This run uses the ASAP7 PDK with modified .lib files. The gates' delay, capacitance and power values were changed, so the results differ from those of the original ASAP7. The other PDK files (.lef, .gds, wire RC) are unchanged.

<file path="src/rtl/seg7_scan_driver.sv">
// Multiplexed common-anode seven-segment driver with blanking and leading-zero suppression.
// Define SEG7_HEX_DECODE_EN to show codes 10..15 as A,b,C,d,E,F instead of "0".
module seg7_scan_driver #(
    parameter int NUM_DIGITS = 4,
    parameter int SCAN_DIV   = 1000
) (
    input  logic                    clk,
    input  logic                    reset,
    input  logic                    load,
    input  logic [4*NUM_DIGITS-1:0] value,
    input  logic [NUM_DIGITS-1:0]   dp_in,
    input  logic                    lz_en,
    output logic [6:0]              seg_n,
    output logic                    dp_n,
    output logic [NUM_DIGITS-1:0]   an_n,
    output logic                    frame_done
);

    localparam int CW = $clog2(SCAN_DIV);
    localparam int IW = (NUM_DIGITS > 1) ? $clog2(NUM_DIGITS) : 1;
    localparam logic [CW-1:0] CNT_LAST = CW'(SCAN_DIV - 1);
    localparam logic [IW-1:0] IDX_LAST = IW'(NUM_DIGITS - 1);

    function automatic logic [6:0] decode(input logic [3:0] code);
        case (code)
            4'd0:    return 7'h3F;
            4'd1:    return 7'h06;
            4'd2:    return 7'h5B;
            4'd3:    return 7'h4F;
            4'd4:    return 7'h66;
            4'd5:    return 7'h6D;
            4'd6:    return 7'h7D;
            4'd7:    return 7'h07;
            4'd8:    return 7'h7F;
            4'd9:    return 7'h6F;
`ifdef SEG7_HEX_DECODE_EN
            4'd10:   return 7'h77;
            4'd11:   return 7'h7C;
            4'd12:   return 7'h39;
            4'd13:   return 7'h5E;
            4'd14:   return 7'h79;
            4'd15:   return 7'h71;
`endif
            default: return 7'h3F;
        endcase
    endfunction

    logic [4*NUM_DIGITS-1:0] shadow_val_r;
    logic [NUM_DIGITS-1:0]   shadow_dp_r;
    logic [CW-1:0]           cnt_r;
    logic [IW-1:0]           idx_r;

    logic [NUM_DIGITS-1:0]   zero_tail_s;
    logic [3:0]              cur_code_s;
    logic                    blank_s;
    logic [6:0]              seg_nxt_s;
    logic                    dp_nxt_s;
    logic [NUM_DIGITS-1:0]   an_nxt_s;

    // zero_tail_s[i]: digits i..NUM_DIGITS-1 of the shadow value are all zero
    for (genvar g = 0; g < NUM_DIGITS; g++) begin : g_tail
        assign zero_tail_s[g] = (shadow_val_r[4*NUM_DIGITS-1:4*g] == {(4*(NUM_DIGITS-g)){1'b0}});
    end

    // Blank decision: the first cycle of each slot, or a suppressed leading zero
    always_comb begin
        cur_code_s = shadow_val_r[{idx_r, 2'b00} +: 4];
        if (cnt_r == {CW{1'b0}}) begin
            blank_s = 1'b1;
        end else if (lz_en && (idx_r != {IW{1'b0}})) begin
            blank_s = zero_tail_s[idx_r];
        end else begin
            blank_s = 1'b0;
        end
    end

    // Next output pattern for the current scan position
    always_comb begin
        an_nxt_s  = {NUM_DIGITS{1'b1}};
        seg_nxt_s = 7'h7F;
        dp_nxt_s  = 1'b1;
        if (!blank_s) begin
            an_nxt_s[idx_r] = 1'b0;
            seg_nxt_s       = ~decode(cur_code_s);
            dp_nxt_s        = ~shadow_dp_r[idx_r];
        end else begin
            an_nxt_s  = {NUM_DIGITS{1'b1}};
            seg_nxt_s = 7'h7F;
            dp_nxt_s  = 1'b1;
        end
    end

    // Shadow capture, prescaler/digit scan and registered outputs
    always_ff @(posedge clk) begin
        if (reset) begin
            shadow_val_r <= {(4*NUM_DIGITS){1'b0}};
            shadow_dp_r  <= {NUM_DIGITS{1'b0}};
            cnt_r        <= {CW{1'b0}};
            idx_r        <= {IW{1'b0}};
            seg_n        <= 7'h7F;
            dp_n         <= 1'b1;
            an_n         <= {NUM_DIGITS{1'b1}};
            frame_done   <= 1'b0;
        end else begin
            if (load) begin
                shadow_val_r <= value;
                shadow_dp_r  <= dp_in;
            end
            if (cnt_r == CNT_LAST) begin
                cnt_r <= {CW{1'b0}};
                if (idx_r == IDX_LAST) begin
                    idx_r <= {IW{1'b0}};
                end else begin
                    idx_r <= idx_r + 1'b1;
                end
            end else begin
                cnt_r <= cnt_r + 1'b1;
            end
            frame_done <= (cnt_r == CNT_LAST) && (idx_r == IDX_LAST);
            seg_n      <= seg_nxt_s;
            dp_n       <= dp_nxt_s;
            an_n       <= an_nxt_s;
        end
    end

endmodule

</file>
<file path="config.mk">
export PLATFORM = asap7
export DESIGN_NAME = seg7_scan_driver
export DESIGN_NICKNAME = d
export VERILOG_FILES = /design/src/rtl/seg7_scan_driver.sv
export SDC_FILE = /design/constraint.sdc
export NUM_CORES = 1
export LEC_CHECK = 0
export ABC_CLOCK_PERIOD_IN_PS = 220
export BUFFER_PORTS_ARGS = -buffer_cell BUFx2_ASAP7_75t_R
export CAP_MARGIN = 20
export CORE_UTILIZATION = 52
export CORNER = TC
export CTS_CLUSTER_DIAMETER = 8
export DETAILED_ROUTE_END_ITERATION = 7
export PLACE_DENSITY = 0.81
export SLEW_MARGIN = 20
export SYNTH_ARGS = -nofsm -noshare
export SYNTH_HDL_FRONTEND = slang
export SYNTH_SLANG_ARGS = --single-unit
export TC_NLDM_LIB_FILES = /design/modified/asap7sc7p5t_AO_RVT_TT_nldm_211120.lib /design/modified/asap7sc7p5t_INVBUF_RVT_TT_nldm_220122.lib /design/modified/asap7sc7p5t_OA_RVT_TT_nldm_211120.lib /design/modified/asap7sc7p5t_SIMPLE_RVT_TT_nldm_211120.lib /design/modified/asap7sc7p5t_SEQ_RVT_TT_nldm_220123.lib
</file>
<file path="constraint.sdc">
# times in ps, capacitances in fF
create_clock -name clk -period 220 [get_ports clk]
set_clock_uncertainty 20 [all_clocks]
set_input_delay 0 -clock clk [delete_from_list [all_inputs] [get_ports clk]]
set_output_delay 0 -clock clk [all_outputs]
set_load 0.5 [all_outputs]
</file>
<file path="asap7_excerpts/config.mk">
# Excerpt of asap7/config.mk
# The design's config.mk overrides what is set with ?=.
export DONT_USE_CELLS          = *x1p*_ASAP7* *xp*_ASAP7*
export DONT_USE_CELLS          += SDF* ICG*
export PLACE_DENSITY ?= 0.60
export MIN_ROUTING_LAYER       ?= M2
export MIN_CLK_ROUTING_LAYER   ?= M4
export MAX_ROUTING_LAYER       ?= M7
</file>
<file path="asap7_excerpts/tech.lef">
# Excerpt of asap7/lef/asap7_tech_1x_201209.lef
LAYER M1
  TYPE ROUTING ;
  DIRECTION VERTICAL ;
  PITCH 0.036 ;
  WIDTH 0.018 ;
END M1
LAYER M2
  TYPE ROUTING ;
  DIRECTION HORIZONTAL ;
  WIDTH 0.018 ;
  PITCH 0.045 0.036 ;
END M2
LAYER M3
  TYPE ROUTING ;
  DIRECTION VERTICAL ;
  PITCH 0.036 ;
  WIDTH 0.018 ;
END M3
LAYER M4
  TYPE ROUTING ;
  DIRECTION HORIZONTAL ;
  PITCH 0.048 ;
  WIDTH 0.024 ;
END M4
LAYER M5
  TYPE ROUTING ;
  DIRECTION VERTICAL ;
  PITCH 0.048 ;
  WIDTH 0.024 ;
END M5
LAYER M6
  TYPE ROUTING ;
  DIRECTION HORIZONTAL ;
  PITCH 0.064 ;
  WIDTH 0.032 ;
END M6
LAYER M7
  TYPE ROUTING ;
  DIRECTION VERTICAL ;
  PITCH 0.064 ;
  WIDTH 0.032 ;
  TYPE ROUTING ;
  DIRECTION VERTICAL ;
END M7
# Excerpt of asap7/lef/asap7sc7p5t_28_R_1x_220121a.lef
SITE asap7sc7p5t
  CLASS CORE ;
  SIZE 0.054 BY 0.270 ;
END asap7sc7p5t
</file>
<file path="asap7_excerpts/setRC.tcl">
# Excerpt of asap7/setRC.tcl
# kohm/um and fF/um, for estimates until the routed wires are extracted.
set_layer_rc -layer M2 -resistance 4.62311E-02 -capacitance 1.84542E-01
set_layer_rc -layer M3 -resistance 3.63251E-02 -capacitance 1.53955E-01
set_layer_rc -layer M4 -resistance 2.03083E-02 -capacitance 1.89434E-01
set_layer_rc -layer M5 -resistance 1.93005E-02 -capacitance 1.71593E-01
set_layer_rc -layer M6 -resistance 1.18619E-02 -capacitance 1.76146E-01
set_layer_rc -layer M7 -resistance 1.25311E-02 -capacitance 1.47030E-01
set_wire_rc -signal -resistance 3.23151E-02 -capacitance 1.73323E-01
set_wire_rc -clock -resistance 5.13971E-02 -capacitance 1.44549E-01
</file>
<file path="asap7_excerpts/modified/cells.lib">
/* modified .lib (not the original values) */
/* An excerpt, not the whole library; the values are the modified ones that the flow read. Cells:
   for some kinds of gate, the type with the most total area after synthesis (run 1). Some cells of
   the worst setup path after layout (run 1) are included. Some of that path's arcs have their delay
   table, with only the index points near the path's slews and loads. Of an arc's conditions, only
   those that set its delay on the path are kept. The other tables are samples, cut to their first
   index points. All files have the units and conditions of the first. Other cells, attributes and
   tables are omitted. */
/* /design/modified/asap7sc7p5t_AO_RVT_TT_nldm_211120.lib (modified) */
library (asap7sc7p5t_AO_RVT_TT_nldm_211120) {
  delay_model : table_lookup;
  capacitive_load_unit (1,ff);
  leakage_power_unit : "1pW";
  time_unit : "1ps";
  voltage_unit : "1V";
  nom_voltage : 0.7;
  lu_table_template (delay_template_7x7_x1) {
    variable_1 : input_net_transition;
    variable_2 : total_output_net_capacitance;
  }
  cell (AO21x1_ASAP7_75t_R) {
    area : 0.08748;
    leakage_power () {
      value : 106.773;
    }
    pin (Y) {
      direction : output;
      function : "(A1 * A2) + (B)";
    }
    pin (A1) {
      direction : input;
      capacitance : 0.550465;
      rise_capacitance : 0.550465;
      fall_capacitance : 0.542004;
    }
    pin (A2) {
      direction : input;
      capacitance : 0.56432;
      rise_capacitance : 0.56432;
      fall_capacitance : 0.563914;
    }
    pin (B) {
      direction : input;
      capacitance : 0.56503;
      rise_capacitance : 0.558865;
      fall_capacitance : 0.56503;
    }
  }
  cell (AO21x2_ASAP7_75t_R) {
    area : 0.10206;
    pin (Y) {
      direction : output;
      function : "(A1 * A2) + (B)";
      timing () {
        related_pin : "B";
        timing_sense : positive_unate;
        timing_type : combinational;
        when : "(!A1 * A2)";
        cell_fall (delay_template_7x7_x1) {
          index_1 ("5, 10");
          index_2 ("1.44, 2.88, 5.76");
          values ( \
            "29.175, 33.1819, 39.7993", \
            "30.6239, 34.6293, 41.2445" \
          );
        }
      }
    }
    pin (A1) {
      direction : input;
      capacitance : 0.550776;
      rise_capacitance : 0.550776;
      fall_capacitance : 0.543278;
    }
    pin (A2) {
      direction : input;
      capacitance : 0.566082;
      rise_capacitance : 0.566082;
      fall_capacitance : 0.565684;
    }
    pin (B) {
      direction : input;
      capacitance : 0.566722;
      rise_capacitance : 0.559554;
      fall_capacitance : 0.566722;
    }
  }
}
/* /design/modified/asap7sc7p5t_INVBUF_RVT_TT_nldm_220122.lib (modified) */
library (asap7sc7p5t_INVBUF_RVT_TT_nldm_211120) {
  lu_table_template (delay_template_7x7_x1) {
    variable_1 : input_net_transition;
    variable_2 : total_output_net_capacitance;
  }
  power_lut_template (power_template_7x7_x1) {
    variable_1 : input_transition_time;
    variable_2 : total_output_net_capacitance;
  }
  cell (BUFx2_ASAP7_75t_R) {
    area : 0.0729;
    leakage_power () {
      value : 190.996;
    }
    pin (Y) {
      direction : output;
      function : "A";
      internal_power () {
        related_pin : "A";
        rise_power (power_template_7x7_x1) {
          index_1 ("5, 10, 20");
          index_2 ("1.44, 2.88");
          values ( \
            "0.305876, 0.320503", \
            "0.29946, 0.312873", \
            "0.286107, 0.29467" \
          );
        }
      }
    }
    pin (A) {
      direction : input;
      capacitance : 0.470166;
      rise_capacitance : 0.470166;
      fall_capacitance : 0.470122;
    }
  }
  cell (BUFx6f_ASAP7_75t_R) {
    area : 0.1458;
    pin (Y) {
      direction : output;
      function : "A";
      timing () {
        related_pin : "A";
        timing_sense : positive_unate;
        timing_type : combinational;
        cell_rise (delay_template_7x7_x1) {
          index_1 ("20, 40, 80");
          index_2 ("5.76, 11.52");
          values ( \
            "21.6896, 25.8456", \
            "26.6469, 30.8486", \
            "33.422, 37.6969" \
          );
        }
        cell_fall (delay_template_7x7_x1) {
          index_1 ("5, 10, 20");
          index_2 ("2.88, 5.76");
          values ( \
            "15.5387, 17.7422", \
            "17.3321, 19.5375", \
            "20.8352, 23.0093" \
          );
        }
      }
    }
    pin (A) {
      direction : input;
      capacitance : 1.05853;
      rise_capacitance : 1.05749;
      fall_capacitance : 1.05853;
    }
  }
  cell (INVx1_ASAP7_75t_R) {
    area : 0.04374;
    leakage_power () {
      value : 38.3691;
    }
    pin (Y) {
      direction : output;
      function : "!A";
      timing () {
        related_pin : "A";
        timing_sense : negative_unate;
        timing_type : combinational;
        cell_rise (delay_template_7x7_x1) {
          index_1 ("5, 10");
          index_2 ("0.72, 1.44, 2.88");
          values ( \
            "6.83808, 9.74284, 15.4197", \
            "8.61237, 11.4997, 17.1398" \
          );
        }
      }
    }
    pin (A) {
      direction : input;
      capacitance : 0.582732;
      rise_capacitance : 0.582732;
      fall_capacitance : 0.582468;
    }
  }
}
/* /design/modified/asap7sc7p5t_OA_RVT_TT_nldm_211120.lib (modified) */
library (asap7sc7p5t_OA_RVT_TT_nldm_211120) {
  lu_table_template (delay_template_7x7_x1) {
    variable_1 : input_net_transition;
    variable_2 : total_output_net_capacitance;
  }
  power_lut_template (power_template_7x7_x1) {
    variable_1 : input_transition_time;
    variable_2 : total_output_net_capacitance;
  }
  cell (OA211x2_ASAP7_75t_R) {
    area : 0.11664;
    leakage_power () {
      value : 204.395;
    }
    pin (Y) {
      direction : output;
      function : "(A1 * B * C) + (A2 * B * C)";
      timing () {
        related_pin : "B";
        timing_sense : positive_unate;
        timing_type : combinational;
        when : "(A1 * A2 * C)";
        cell_fall (delay_template_7x7_x1) {
          index_1 ("5, 10");
          index_2 ("1.44, 2.88");
          values ( \
            "25.2648, 28.1514", \
            "26.5215, 29.4322" \
          );
        }
      }
      internal_power () {
        related_pin : "C";
        when : "(!A1 * A2 * B)";
        rise_power (power_template_7x7_x1) {
          index_1 ("5, 10, 20");
          index_2 ("1.44, 2.88, 5.76");
          values ( \
            "0.195223, 0.201635, 0.209828", \
            "0.193178, 0.199735, 0.208491", \
            "0.191722, 0.197776, 0.206005" \
          );
        }
      }
    }
    pin (A1) {
      direction : input;
      capacitance : 0.444164;
      rise_capacitance : 0.439642;
      fall_capacitance : 0.444164;
    }
    pin (A2) {
      direction : input;
      capacitance : 0.470386;
      rise_capacitance : 0.470152;
      fall_capacitance : 0.470386;
    }
    pin (B) {
      direction : input;
      capacitance : 0.358369;
      rise_capacitance : 0.358369;
      fall_capacitance : 0.35267;
    }
    pin (C) {
      direction : input;
      capacitance : 0.368053;
      rise_capacitance : 0.368053;
      fall_capacitance : 0.360229;
    }
  }
}
/* /design/modified/asap7sc7p5t_SIMPLE_RVT_TT_nldm_211120.lib (modified) */
library (asap7sc7p5t_SIMPLE_RVT_TT_nldm_211120) {
  lu_table_template (delay_template_7x7_x1) {
    variable_1 : input_net_transition;
    variable_2 : total_output_net_capacitance;
  }
  cell (AND2x2_ASAP7_75t_R) {
    area : 0.08748;
    leakage_power () {
      value : 152.782;
    }
    pin (Y) {
      direction : output;
      function : "(A * B)";
      timing () {
        related_pin : "A";
        timing_sense : positive_unate;
        timing_type : combinational;
        cell_rise (delay_template_7x7_x1) {
          index_1 ("5, 10");
          index_2 ("1.44, 2.88");
          values ( \
            "19.4254, 23.0074", \
            "20.6363, 24.2075" \
          );
        }
      }
    }
    pin (A) {
      direction : input;
      capacitance : 0.338328;
      rise_capacitance : 0.338328;
      fall_capacitance : 0.329072;
    }
    pin (B) {
      direction : input;
      capacitance : 0.368425;
      rise_capacitance : 0.368217;
      fall_capacitance : 0.368425;
    }
  }
  cell (NAND2x1_ASAP7_75t_R) {
    area : 0.08748;
    leakage_power () {
      value : 92.1479;
    }
    pin (Y) {
      direction : output;
      function : "(!A) + (!B)";
      timing () {
        related_pin : "B";
        timing_sense : negative_unate;
        timing_type : combinational;
        cell_fall (delay_template_7x7_x1) {
          index_1 ("5, 10, 20");
          index_2 ("0.72, 1.44");
          values ( \
            "5.08739, 6.75462", \
            "6.35211, 8.01411", \
            "7.96832, 10.2249" \
          );
        }
      }
    }
    pin (A) {
      direction : input;
      capacitance : 0.821852;
      rise_capacitance : 0.821852;
      fall_capacitance : 0.791796;
    }
    pin (B) {
      direction : input;
      capacitance : 0.821975;
      rise_capacitance : 0.82074;
      fall_capacitance : 0.821975;
    }
  }
  cell (NOR2x2_ASAP7_75t_R) {
    area : 0.1458;
    leakage_power () {
      value : 155.92;
    }
    pin (Y) {
      direction : output;
      function : "(!A * !B)";
      timing () {
        related_pin : "A";
        timing_sense : negative_unate;
        timing_type : combinational;
        cell_rise (delay_template_7x7_x1) {
          index_1 ("5, 10");
          index_2 ("1.44, 2.88");
          values ( \
            "12.5349, 16.3793", \
            "14.5394, 18.4088" \
          );
        }
      }
    }
    pin (A) {
      direction : input;
      capacitance : 1.66048;
      rise_capacitance : 1.60187;
      fall_capacitance : 1.66048;
    }
    pin (B) {
      direction : input;
      capacitance : 1.76371;
      rise_capacitance : 1.76371;
      fall_capacitance : 1.75743;
    }
  }
  cell (OR3x1_ASAP7_75t_R) {
    area : 0.08748;
    leakage_power () {
      value : 127.435;
    }
    pin (Y) {
      direction : output;
      function : "(A) + (B) + (C)";
      timing () {
        related_pin : "A";
        timing_sense : positive_unate;
        timing_type : combinational;
        cell_rise (delay_template_7x7_x1) {
          index_1 ("5, 10, 20");
          index_2 ("0.72, 1.44");
          values ( \
            "9.71243, 11.9464", \
            "10.9357, 13.1655", \
            "13.0344, 15.2696" \
          );
        }
      }
    }
    pin (A) {
      direction : input;
      capacitance : 0.408141;
      rise_capacitance : 0.408141;
      fall_capacitance : 0.406694;
    }
    pin (B) {
      direction : input;
      capacitance : 0.381613;
      rise_capacitance : 0.373803;
      fall_capacitance : 0.381613;
    }
    pin (C) {
      direction : input;
      capacitance : 0.38181;
      rise_capacitance : 0.373271;
      fall_capacitance : 0.38181;
    }
  }
  cell (XNOR2x2_ASAP7_75t_R) {
    area : 0.16038;
    leakage_power () {
      value : 179.768;
    }
    pin (Y) {
      direction : output;
      function : "(A * B) + (!A * !B)";
      timing () {
        related_pin : "B";
        timing_sense : negative_unate;
        timing_type : combinational;
        when : "!A";
        cell_rise (delay_template_7x7_x1) {
          index_1 ("5, 10, 20");
          index_2 ("1.44, 2.88, 5.76");
          values ( \
            "20.3046, 22.6824, 27.0073", \
            "21.4109, 23.7728, 28.0985", \
            "23.56, 25.9397, 30.2664" \
          );
        }
      }
    }
    pin (A) {
      direction : input;
      capacitance : 0.982382;
      rise_capacitance : 0.978077;
      fall_capacitance : 0.982382;
    }
    pin (B) {
      direction : input;
      capacitance : 0.949751;
      rise_capacitance : 0.949751;
      fall_capacitance : 0.844128;
    }
  }
}
/* /design/modified/asap7sc7p5t_SEQ_RVT_TT_nldm_220123.lib (modified) */
library (asap7sc7p5t_SEQ_RVT_TT_nldm_220123) {
  lu_table_template (delay_template_7x7) {
    variable_1 : input_net_transition;
    variable_2 : total_output_net_capacitance;
  }
  power_lut_template (passive_power_template_7x1) {
    variable_1 : input_transition_time;
  }
  cell (DFFHQNx1_ASAP7_75t_R) {
    area : 0.2916;
    leakage_power () {
      value : 340.011;
    }
    pin (QN) {
      direction : output;
      function : "IQN";
      timing () {
        related_pin : "CLK";
        timing_sense : non_unate;
        timing_type : rising_edge;
        cell_rise (delay_template_7x7) {
          index_1 ("20, 40");
          index_2 ("0.72, 1.44, 2.88");
          values ( \
            "51.8696, 56.7494, 64.6866", \
            "57.2704, 62.1524, 70.0953" \
          );
        }
      }
    }
    pin (CLK) {
      direction : input;
      capacitance : 0.351305;
      rise_capacitance : 0.351106;
      fall_capacitance : 0.351305;
      internal_power () {
        when : "(!D * !QN)";
        fall_power (passive_power_template_7x1) {
          index_1 ("5, 10, 20");
          values ( \
            "0.751726, 0.747231, 0.739503" \
          );
        }
      }
    }
    pin (D) {
      direction : input;
      capacitance : 0.413528;
      rise_capacitance : 0.413528;
      fall_capacitance : 0.411222;
    }
    ff (IQN,IQNN) {
      clocked_on : "CLK";
      next_state : "!D";
    }
  }
}
</file>
# results with the modified .lib
Word level (Yosys, flattened, before mapping) --
Memories as Yosys holds them, arrays and structs flattened. Cells that the tools add are included.
Storage, ports and cells: logic and storage cells 40, bits of input ports 24, memory bits (read-only) 112, flip-flop bits (word level) 45, memories kept 1
Memory list:
- (no name shown) | words 16, width 7, read ports 1, clocked after Yosys merged registers in 0, wr ports 0, line 25 | case (code)
Cells by class: shift operators 1, bitwise logic cells 3, equal/unequal tests 2, reductions and logical operators 11, $lt $le $gt $ge 2, mux-type cells 10, add/sub/neg operators 2
Operators by type and width (count):
- 16-bit logical NOT | 1
- 16-bit by 5-bit variable part select with 4-bit output | 1
- 12-bit logical NOT | 1
- 10-bit by 1-bit adder with 10-bit output, second input constant | 1
- 10-bit equality test, second input constant | 1
- 10-bit logical NOT | 1
- 8-bit logical NOT | 1
- 7-bit 2-to-1 mux | 1
- 7-bit inverter | 1
- 1-bit 2-to-1 mux | 5
- 1-bit binary-select mux with 2-bit select | 2
- 4-bit logical NOT | 1
- 4-bit inverter | 1
- 2-bit OR reduction | 2
- 1-bit logical AND | 3
- 2-bit by 3-bit < comparator with 1-bit output, second input constant | 1
- 2-bit by 1-bit adder with 2-bit output, second input constant | 1
- 1-bit demux with 2-bit select | 1
- 2-bit equality test, second input constant | 1
- 2-bit by 1-bit >= comparator with 1-bit output, second input constant | 1
- 2-bit 2-to-1 mux | 1
- 2-bit nonzero test | 1
- 1-bit inverter | 1

Logic depth before layout (Yosys ltp) --
Gate-level depths: netlist (run 1).
depth in word-level cells 7, depth in mapped cells 9, gate-level depth less buffers 5

Least setup slack after synthesis (run 1) --
No wires, ideal clock.
path kind register -> register, from register idx_r[0], to register seg_n[3], required time 179.6 ps, setup slack -26.8 ps, path buffers 2, period minus slack after synthesis 246.8 ps, setup time 20.4 ps, arrival 206.3 ps, stages on the path, launching flop included 7, path through DFFHQNx1 > BUFx6f > BUFx12f > OA211x2 > AO21x2 > NOR3x1 > AO221x2
Between the ends: word-level cells in the longest chain between the ends 5, elaborated cells on any way between the ends 11
RTL lines:
- start: declaration | line 51 | logic [IW-1:0] idx_r;
- start signal: assignment | line 99 | idx_r <= {IW{1'b0}};
- start signal: assignment | line 112 | idx_r <= {IW{1'b0}};
- start signal: assignment | line 114 | idx_r <= idx_r + 1'b1;
- branches (longest 5 deep; another with memory 16 x 7 bit)
- end signal: assignment | line 120 | seg_n <= seg_nxt_s;
- end: declaration | line 13 | output logic [6:0] seg_n,
Parallel ways; which one is timed is not known. The select of a mux whose other input is x is not followed. A chain may end at the register's enable or synchronous reset.

Final worst setup path (run 1) --
from register idx_r[0], to register seg_n[1]
The elaborated chain is that of the path after synthesis.

Use of the excerpt's cells after synthesis (run 1) --
Cells by type:
- DFFHQNx1 | count 45, area 13.122 um^2
- OA211x2 | count 30, area 3.499 um^2
- BUFx2 | count 43, area 3.135 um^2
- NAND2x1 | count 35, area 3.062 um^2
- INVx1 | count 27, area 1.181 um^2
- OR3x1 | count 11, area 0.962 um^2
- AND2x2 | count 10, area 0.875 um^2
- AO21x1 | count 6, area 0.525 um^2
- XNOR2x2 | count 3, area 0.481 um^2
- NOR2x2 | count 3, area 0.437 um^2
- BUFx6f | count 1, area 0.146 um^2
- AO21x2 | count 1, area 0.102 um^2
- other types (16) | count 43, area 4.680 um^2
- total | count 258, area 32.207 um^2

Cell delays on the worst setup path of the routed design (run 1) --
With extracted wires. A load is pins plus wire; the timer also models wire resistance, so a delay can differ from the table's value at that load.
Launch: path kind register -> register, clock arrival at the launching flip-flop 50.6 ps
Arcs:
- DFFHQNx1 | pins CLK->QN, edge in and out rise->rise, input wire delay 0.0 ps, input slew 33.0 ps, load 2.84 fF, cell delay 67.8 ps, arrival at the output 118.4 ps
- BUFx6f | pins A->Y, edge in and out rise->rise, input wire delay 0.4 ps, input slew 37.3 ps, load 6.90 fF, cell delay 26.6 ps, arrival at the output 145.4 ps
- NAND2x1 | pins B->Y, edge in and out rise->fall, input wire delay 0.6 ps, input slew 15.3 ps, load 0.58 fF, cell delay 6.8 ps, arrival at the output 152.8 ps
- OA211x2 | pins B->Y, edge in and out fall->fall, input wire delay 0.0 ps, input slew 7.8 ps, load 0.77 fF, cell delay 24.6 ps, arrival at the output 177.4 ps
- AO21x2 | pins B->Y, edge in and out fall->fall, input wire delay 0.1 ps, input slew 9.4 ps, load 2.78 fF, cell delay 34.1 ps, arrival at the output 211.6 ps
- BUFx6f | pins A->Y, edge in and out fall->fall, input wire delay 0.2 ps, input slew 18.5 ps, load 2.99 fF, cell delay 20.3 ps, arrival at the output 232.1 ps
- XNOR2x2 | pins B->Y, edge in and out fall->rise, input wire delay 0.3 ps, input slew 8.0 ps, load 0.66 fF, cell delay 19.7 ps, arrival at the output 252.0 ps
- AO21x1 | pins A1->Y, edge in and out rise->rise, input wire delay 0.1 ps, input slew 6.7 ps, load 0.46 fF, cell delay 18.4 ps, arrival at the output 270.5 ps
End of the path: arrival 270.5 ps, required time 238.3 ps, setup slack -32.2 ps

# results with the modified .lib
==> run metrics, run 1 <==
outcome=finished with violations; failing checks=negative setup slack; Reg clk slew, reported paths=33 ps; WL final=647 µm; Fillers=245; RSZ-0062 raised after global routing=true; WP data arrival=271 ps; synth cell count leaders=DFFHQNx1 (45), BUFx2 (43), NAND2x1 (35), OA211x2 (30), INVx1 (27); Final setup viols=14; fraction of layout cells with a size suffix above 1=60.8%; FF-to-FF Start=idx_r[0]; CP endpoint kind=flop; Clock Latency Late Sink=51 ps; Async SR Flop Fraction=0%; M2 WL=234 µm; crit path launch type=flop; vias in the first global route=2479; antenna-violating nets left=0; placed cells=337; Area growth syn-to-layout=37.1%; Tcrit/Tclk final=115%; P per Cell Area=14100 nW/µm²; WHS Path Cells=7; largest cells by area after synthesis=DFFHQNx1 (41%), OA211x2 (11%), BUFx2 (9.7%), NAND2x1 (9.5%), INVx1 (3.7%); static leakage=56.2 nW; syn_area_per_cell=0.125 µm²; CTS sink cnt=45; vias per cell=5.88; routability congestion estimate=0.542; largest net degree at the start of global routing=41; Hold Path Sink=frame_done; DP Wirelength=366 µm; CP startpoint=idx_r[0]; cell count after synthesis=258; gr usage total=8.24%; H-tree Lvls=2; DR iter-0 viols=41; CTS Buf Count=5; Die Area=97.4 µm²; Synth cell types=28; CTS Root Cell=BUFx2; minimum clock period=252 ps; # DRC=0; cell taking the most area after synthesis=DFFHQNx1; Most used DFF post-synth=DFFHQNx1; Ports=37; final hold violation count=0; CTS tree=done; gr ovfl total=0; Synth top area share=40.7%; DP Area=35.9 µm²; register area share after synthesis=40.7%; Detailed Routing Iterations Pass 1=4; Ys Warns=1; Std-Cell Rows=28; DR WL M4=65 µm; count leader, synth=DFFHQNx1; DR WL/cell=1.47 µm; M3 WL=325 µm; #FFs+latches synth=45; # port buffers=36; post-route cell area=44.2 µm²; core area=59.2 µm²; Hold Startpoint=reset; # nets final=406; Least-Margin Pin Slew=101 ps; Worst VDD drop=0.00342 V; Via Count=2580; syn_nets=282; WP data required=238 ps; flop-to-flop setup slack=-32 ps; slew margin rel.=68.5%; Pins Over Slew Limit=0; Syn Std Cell Area=32.2 µm²; total power=0.000621 W; CTS Buffer Depth=2; Die Y-Extent=9.87 µm; Die X=9.87 µm; max_cap viols=0; Setup CP Type=reg -> reg; Final Instance Count excl. Fillers=439; Setup WS post-layout=-32.2 ps; Hold WC Path Type=in -> reg; crit-path max FO=6; n_diodes=0; f_max=3970 MHz; Starting Density=54.4%; worst reg2reg path depth=7; first-pass GRT wire length=1050 µm; r2r endpoint=seg_n[1]
## cell families after synthesis
family          after synthesis  synth area share (%)
flops                        45                  40.7
xor+xnor                      5                  2.49
buf+inv                      73                  14.9
compound gates               46                  16.2
simple gates                 89                  25.6
## critical path, cell delays in order (launching register included)
cell      delay [ps]
DFFHQNx1          68
BUFx6f            27
NAND2x1            7
OA211x2           25
AO21x2            34
BUFx6f            20
XNOR2x2           20
AO21x1            18
## area by class of cell
type / count / area (µm²) / share of cell area, %
Multi-Input combinational cell: 141 / 14.6 / 33.1
Sequential cell: 45 / 13.1 / 29.7
Timing Repair Buffer: 162 / 12.9 / 29.2
Tap cell: 56 / 1.63 / 3.70
Inverter: 27 / 1.22 / 2.77
Clock buffer: 7 / 0.612 / 1.39
Clock inverter: 1 / 0.0729 / 0.165
## power by group
| part | switching (W) | internal, W | leakage [nW] | total [W] |
|---|---|---|---|---|
| Combinational | 0.0000352 | 0.000102 | 40.4 | 0.000137 |
| Clock | 0.0000627 | 0.0000773 | 0.965 | 0.000140 |
| Sequential | 0.00000876 | 0.000335 | 14.9 | 0.000344 |
| Total | 0.000107 | 0.000514 | 56.2 | 0.000621 |
## worst max-delay path by stage
stage               depth (start not counted)        to
global route                                7  seg_n[1]
detailed placement                          6  seg_n[3]
global placement                            6  seg_n[3]
floorplan                                   6  seg_n[3]
CTS                                         7  seg_n[1]
finish                                      7  seg_n[1]
## cells in the final DEF, fill, tap and decap left out, types with 6 or more instances in the layout
| master | count |
|---|---|
| OR3x1 | 10 |
| NAND2x1 | 35 |
| AO21x1 | 6 |
| AND3x1 | 10 |
| OA211x2 | 30 |
| BUFx2 | 127 |
| BUFx6f | 8 |
| DFFHQNx1 | 45 |
| AND2x2 | 10 |
| BUFx3 | 33 |
| INVx1 | 26 |
| OR2x2 | 6 |
## metrics by stage
stage	util [%]	hold WS, ps	setup WS, ps	setup TNS [ps]
finish	74.6	9.64	-32.2	-238
global route	74.6	6.96	-37.4	-327
CTS	73.5	7.98	-22.8	-140
detailed placement	60.7	5.67	-24.4	-164
global placement	60.7	5.46	-22.2	-141
floorplan	-	-16.4	-22.2	-173
## per-layer routing
layer,track usage (%),share of wire (%),up-vias
M7,0,0,-
M6,0,0,0
M5,3.32,3.6,0
M4,3.22,10,20
M3,17.2,50,143
M2,16.3,36,1338
M1,-,-,1079
## flip-flops by register name, summed over array words and instances, names as in the netlist
| signal | count |
|---|---|
| shadow_val_r | 16 |
| frame_done | 1 |
| shadow_dp_r | 4 |
| idx_r | 2 |
| dp_n | 1 |
| cnt_r | 10 |
| seg_n | 7 |
| an_n | 4 |
## repair_timing
action,4_1_cts,5_1_grt
setup buffers,4,3
hold buffers,84,0
cloned,3,0
endpoints found under the hold margin,37,0
pin swaps,7,10
resized for setup,3,6
endpoints found under the setup margin,14,17
(Power assumes the default switching activity.)
==> run 2: changes to the inputs <==
- CORE_UTILIZATION: 52 -> 53
- CTS_BUF_LIST: default -> BUFx4_ASAP7_75t_R
- PLACE_DENSITY: 0.81 -> 0.82
# results with the modified .lib
==> run 2 against run 1 <==
The flow still finishes with violations (negative setup slack). Fmax grew 2.8%. Count of clock-buffer cells in the layout shrank 1. Cell area shrank 1.3%. Via count shrank 1.6%. Routed wire length grew 3.7%. Sequential share of layout area grew 0.40 points. Sequential power is essentially flat. Utilization is essentially flat. Cell count shrank 0.23%. Flip-flop and latch count is the same.
==> run metrics, run 2 (synthesis gave the netlist of run 1 again) <==
total power=0.000634 W; static leakage=54.8 nW; most common cell after layout, fill and taps aside=BUFx2; Die Y-Extent=9.80 µm; Tcrit/Tclk final=112%; H-tree Lvls=2; Final setup viols=12; crit path launch type=flop; family with the most delay on the worst path=simple AND/OR/NAND/NOR gates; Pins Over Slew Limit=0; fraction of layout cells with a size suffix above 1=60.2%; crit-path max FO=10; Starting Density=55.2%; placed cells=342; Die X=9.80 µm; ordered list of cells on the worst path=BUFx3 > INVx2 > AND5x1 > OA21x2 > OR3x2 > BUFx3 > OR4x1; Largest Register=shadow_val_r; WP data arrival=275 ps; Setup CP Type=reg -> reg; Reg clk slew, reported paths=21 ps; RSZ-0062 raised after global routing=true; Core Util, Final=74.7%; # DRC=0; hold_ws=7.77 ps; top flop regs=shadow_val_r: 16 flops, cnt_r: 10 flops, seg_n: 7 flops; CP peak stage delay=59 ps; core area=58.4 µm²; CTS Buf Count=5; Std-Cell Rows=28; DP Wirelength=372 µm; CP endpoint kind=flop; Die Area=95.9 µm²; WP data required=249 ps; first-pass GRT wire length=1110 µm; Hold WC Path Type=in -> reg; max_cap viols=0; gr ovfl total=0; failing checks=negative setup slack; number of flip-flops in the largest register=16; P per Cell Area=14500 nW/µm²; n_diodes=0; routability congestion estimate=0.499; Least-Margin Pin Slew=101 ps; DR iter-0 viols=31; CTS tree=done; final hold violation count=0; CTS sink cnt=45; WL final=671 µm; # port buffers=36; f_max=4080 MHz; Detailed Routing Iterations Pass 1=4; gr usage total=8.97%; vias per cell=5.80; outcome=finished with violations; largest net degree at the start of global routing=41; minimum clock period=245 ps; Final Instance Count excl. Fillers=438; DR WL/cell=1.53 µm; most frequent cells in the layout=BUFx2 (120), DFFHQNx1 (45), BUFx3 (39); most frequent CP cell=BUFx3; slew margin rel.=68.4%; Ports=37; Worst VDD drop=0.00473 V; Area growth syn-to-layout=35.3%; Setup WS post-layout=-25.4 ps; vias in the first global route=2466; total negative slack=-213 ps; antenna-violating nets left=0; CTS Buffer Depth=2; Clock Latency Late Sink=54 ps; slowest CP cell=DFFHQNx1; Via Count=2540; # nets final=405; CTS Root Cell=BUFx4; Crit path buffers/inverters=3
==> run 2: final cells by class <==
type | instances | area (µm²)
fillers | 240 | 14.8
multi-input cells | 140 | 14.3
flip-flops and latches | 45 | 13.1
repair buffers | 162 | 12.6
well taps | 56 | 1.63
inverters | 27 | 1.20
clock buffers | 6 | 0.612
clock inverters | 2 | 0.117
==> run 2: path summary, 6_finish.rpt <==
path            start          to  slack, ps  cells past startpoint
max          idx_r[0]    seg_n[6]        -25                      7
min             reset  frame_done          8                      7
max reg2reg  idx_r[0]    seg_n[6]        -25                      7
min reg2reg  cnt_r[9]    cnt_r[9]         48                      2
==> run 2: what timing repair did <==
item,CTS,global route
setup endpoints to repair,13,15
pin swaps,0,5
gates resized for setup,2,0
hold endpoints to repair,35,0
hold buffers,84,0
setup buffers,3,1
==> run 2: tightest hold or removal path, cell delays in order <==
cell and delay [ps]:
BUFx2 13, BUFx2 16, BUFx2 16, BUFx2 15
BUFx2 18, OR4x1 12, INVx1 5
==> run 2: where the power goes <==
part	switching, W	internal, W
registers	0.00000869	0.000336
logic	0.0000358	0.000101
clock network	0.0000625	0.0000896
total	0.000107	0.000527
==> run 2: metal layers <==
layer / track usage [%] / vias to the layer above / wire length, µm
M1: - / 1075 / -
M2: 17.5 / 1315 / 239
M3: 20.5 / 130 / 365
M4: 2.22 / 20 / 44
M5: 2.84 / 0 / 21
M6: 0 / 0 / 0
M7: 0 / - / 0
==> run 2: stage by stage <==
stage               area (µm²)  worst slack (ps)
finish                    43.6             -25.4
global route              43.6             -29.8
CTS                       43.5             -21.9
detailed placement        36.2             -31.3
global placement          36.2             -26.9
floorplan                 32.4             -22.2
==> run 3: changes to the inputs <==
- SETUP_SLACK_MARGIN: default -> 40.0
# results with the modified .lib
==> run 3 against run 2 <==
The flow still finishes with violations (negative setup slack). Combinational power hardly changed. Clock power fell by 7%. First-iteration DRC count up 16%.
==> run metrics, run 3 (synthesis gave the netlist of run 1 again) <==
outcome=finished with violations; failing checks=negative setup slack; DP Wirelength=360 µm; Via Count=2620; Fillers=243; ordered list of cells on the worst path=BUFx6f > BUFx6f > NAND2x1 > OA211x2 > NOR2x2 > BUFx3 > AND3x1 > OR4x1; crit path launch type=flop; gr ovfl total=0; CTS Buffer Depth=2; most frequent CP cell=BUFx6f; post-route cell area=44.6 µm²; WP data required=242 ps; slew margin rel.=70.3%; crit path capture=seg_n[6]; number of flip-flops in the largest register=16; max_cap viols=0; CTS sink cnt=45; r2r endpoint=seg_n[6]; slowest CP cell=DFFHQNx1; CTS Root Cell=BUFx4; top flop regs=shadow_val_r: 16 flops, cnt_r: 10 flops, seg_n: 7 flops; # DRC=0; Die Y-Extent=9.80 µm; CTS Buf Count=5; DR WL M4=46 µm; most common cell after layout, fill and taps aside=BUFx2; multi-input combinational cell area=14.6 µm²; Area growth syn-to-layout=38.3%; crit-path max FO=7; Die X=9.80 µm; final hold violation count=0; M2 WL=241 µm; FF-to-FF Start=idx_r[0]; Final setup viols=12; Starting Density=55.2%; # port buffers=36; gr usage total=8.46%; DP Worst Slack=-30.5 ps; fraction of layout cells with a size suffix above 1=60.6%; Std-Cell Rows=28; most frequent cells in the layout=BUFx2 (120), DFFHQNx1 (45), BUFx3 (39); flop-to-flop setup slack=-37 ps; core area=58.4 µm²; routability congestion estimate=0.534; DR WL/cell=1.48 µm; RSZ-0062 raised after global routing=true; Hold WC Path Type=in -> reg; Tcrit/Tclk final=117%; worst reg2reg path depth=8; minimum clock period=257 ps; Reg clk slew, reported paths=23 ps; M3 WL=354 µm; vias in the first global route=2534; Setup CP Type=reg -> reg; register area=13.1 µm²; first-pass GRT wire length=1080 µm; Pins Over Slew Limit=0; vias per cell=5.90; # nets final=411; n_diodes=0; DP Area=35.9 µm²; Detailed Routing Iterations Pass 1=4; largest net degree at the start of global routing=41; Setup WS post-layout=-37.0 ps; static leakage=57.9 nW; Clock Latency Late Sink=54 ps; CP peak stage delay=66 ps; Ports=37; CP endpoint kind=flop; Largest Register=shadow_val_r; P per Cell Area=14100 nW/µm²; CTS tree=done; CP startpoint=idx_r[0]; Worst VDD drop=0.00492 V; WP data arrival=279 ps; Least-Margin Pin Slew=94.9 ps; f_max=3890 MHz; DR iter-0 viols=36; H-tree Lvls=2; WL final=658 µm; antenna-violating nets left=0; Die Area=95.9 µm²
## run 3: cell types whose count changed in the layout (fill, tap and decap cells not counted), sizes merged
cell	before	now
BUF	168	172
INV	29	30
OR3	11	12
## run 3: cell type report
| cell class | count | share of cell area (%) |
|---|---|---|
| clock buffers | 5 | 1.15 |
| multi-input cells | 141 | 32.7 |
| well taps | 56 | 3.66 |
| repair buffers | 167 | 29.9 |
| inverters | 27 | 2.72 |
| clock inverters | 3 | 0.425 |
| flip-flops and latches | 45 | 29.5 |
## run 3: what timing repair did
action / CTS / global route
pin swaps: 17 / 11
gates cloned: 2 / 0
resized for setup: 8 / 3
endpoints found under the hold margin: 40 / 0
hold buffers: 84 / 0
setup buffers: 4 / 9
setup endpoints to repair: 22 / 22
## run 3: metal layers
layer	part of all wire (%)	track usage [%]	up-vias
M1	-	-	1089
M2	37	16.5	1374
M3	54	19.0	134
M4	7.0	2.72	23
M5	2.6	2.49	0
M6	0	0	0
M7	0	0	-
## run 3: worst max-delay path: cells and delay by family (launching register included)
family	cells	cell delay [ps]
buf+inv	3	66
flops	1	66
compound gates	1	29
simple gates	4	63
## run 3: power breakdown
| part | total (W) | internal (W) | switching, W | leakage, nW |
|---|---|---|---|---|
| clock network | 0.000142 | 0.0000778 | 0.0000645 | 0.970 |
| logic | 0.000139 | 0.000104 | 0.0000359 | 42.1 |
| registers | 0.000344 | 0.000336 | 0.00000837 | 14.9 |
## run 3: how the worst min path moves through the flow
stage / from / end / depth (start not counted)
after detailed placement: reset / frame_done / 3
after global routing: reset / frame_done / 7
final: reset / frame_done / 7
after floorplan: reset / frame_done / 2
after CTS: reset / frame_done / 7
after global placement: reset / frame_done / 3
## run 3: stage by stage
| step | TNS [ps] | power, W | instances | utilization [%] | hold WS (ps) |
|---|---|---|---|---|---|
| 6_report | -325 | 0.000626 | 444 | 76.3 | 9.02 |
| 3_3_place_gp | -169 | 0.000445 | 337 | 61.5 | 4.24 |
| 2_1_floorplan | -173 | 0.000426 | 258 | - | -16.2 |
| 3_5_place_dp | -195 | 0.000446 | 337 | 61.5 | 4.14 |
| 5_1_grt | -385 | 0.000637 | 444 | 76.3 | 10.0 |
| 4_1_cts | -248 | 0.000619 | 435 | 74.7 | 8.70 |
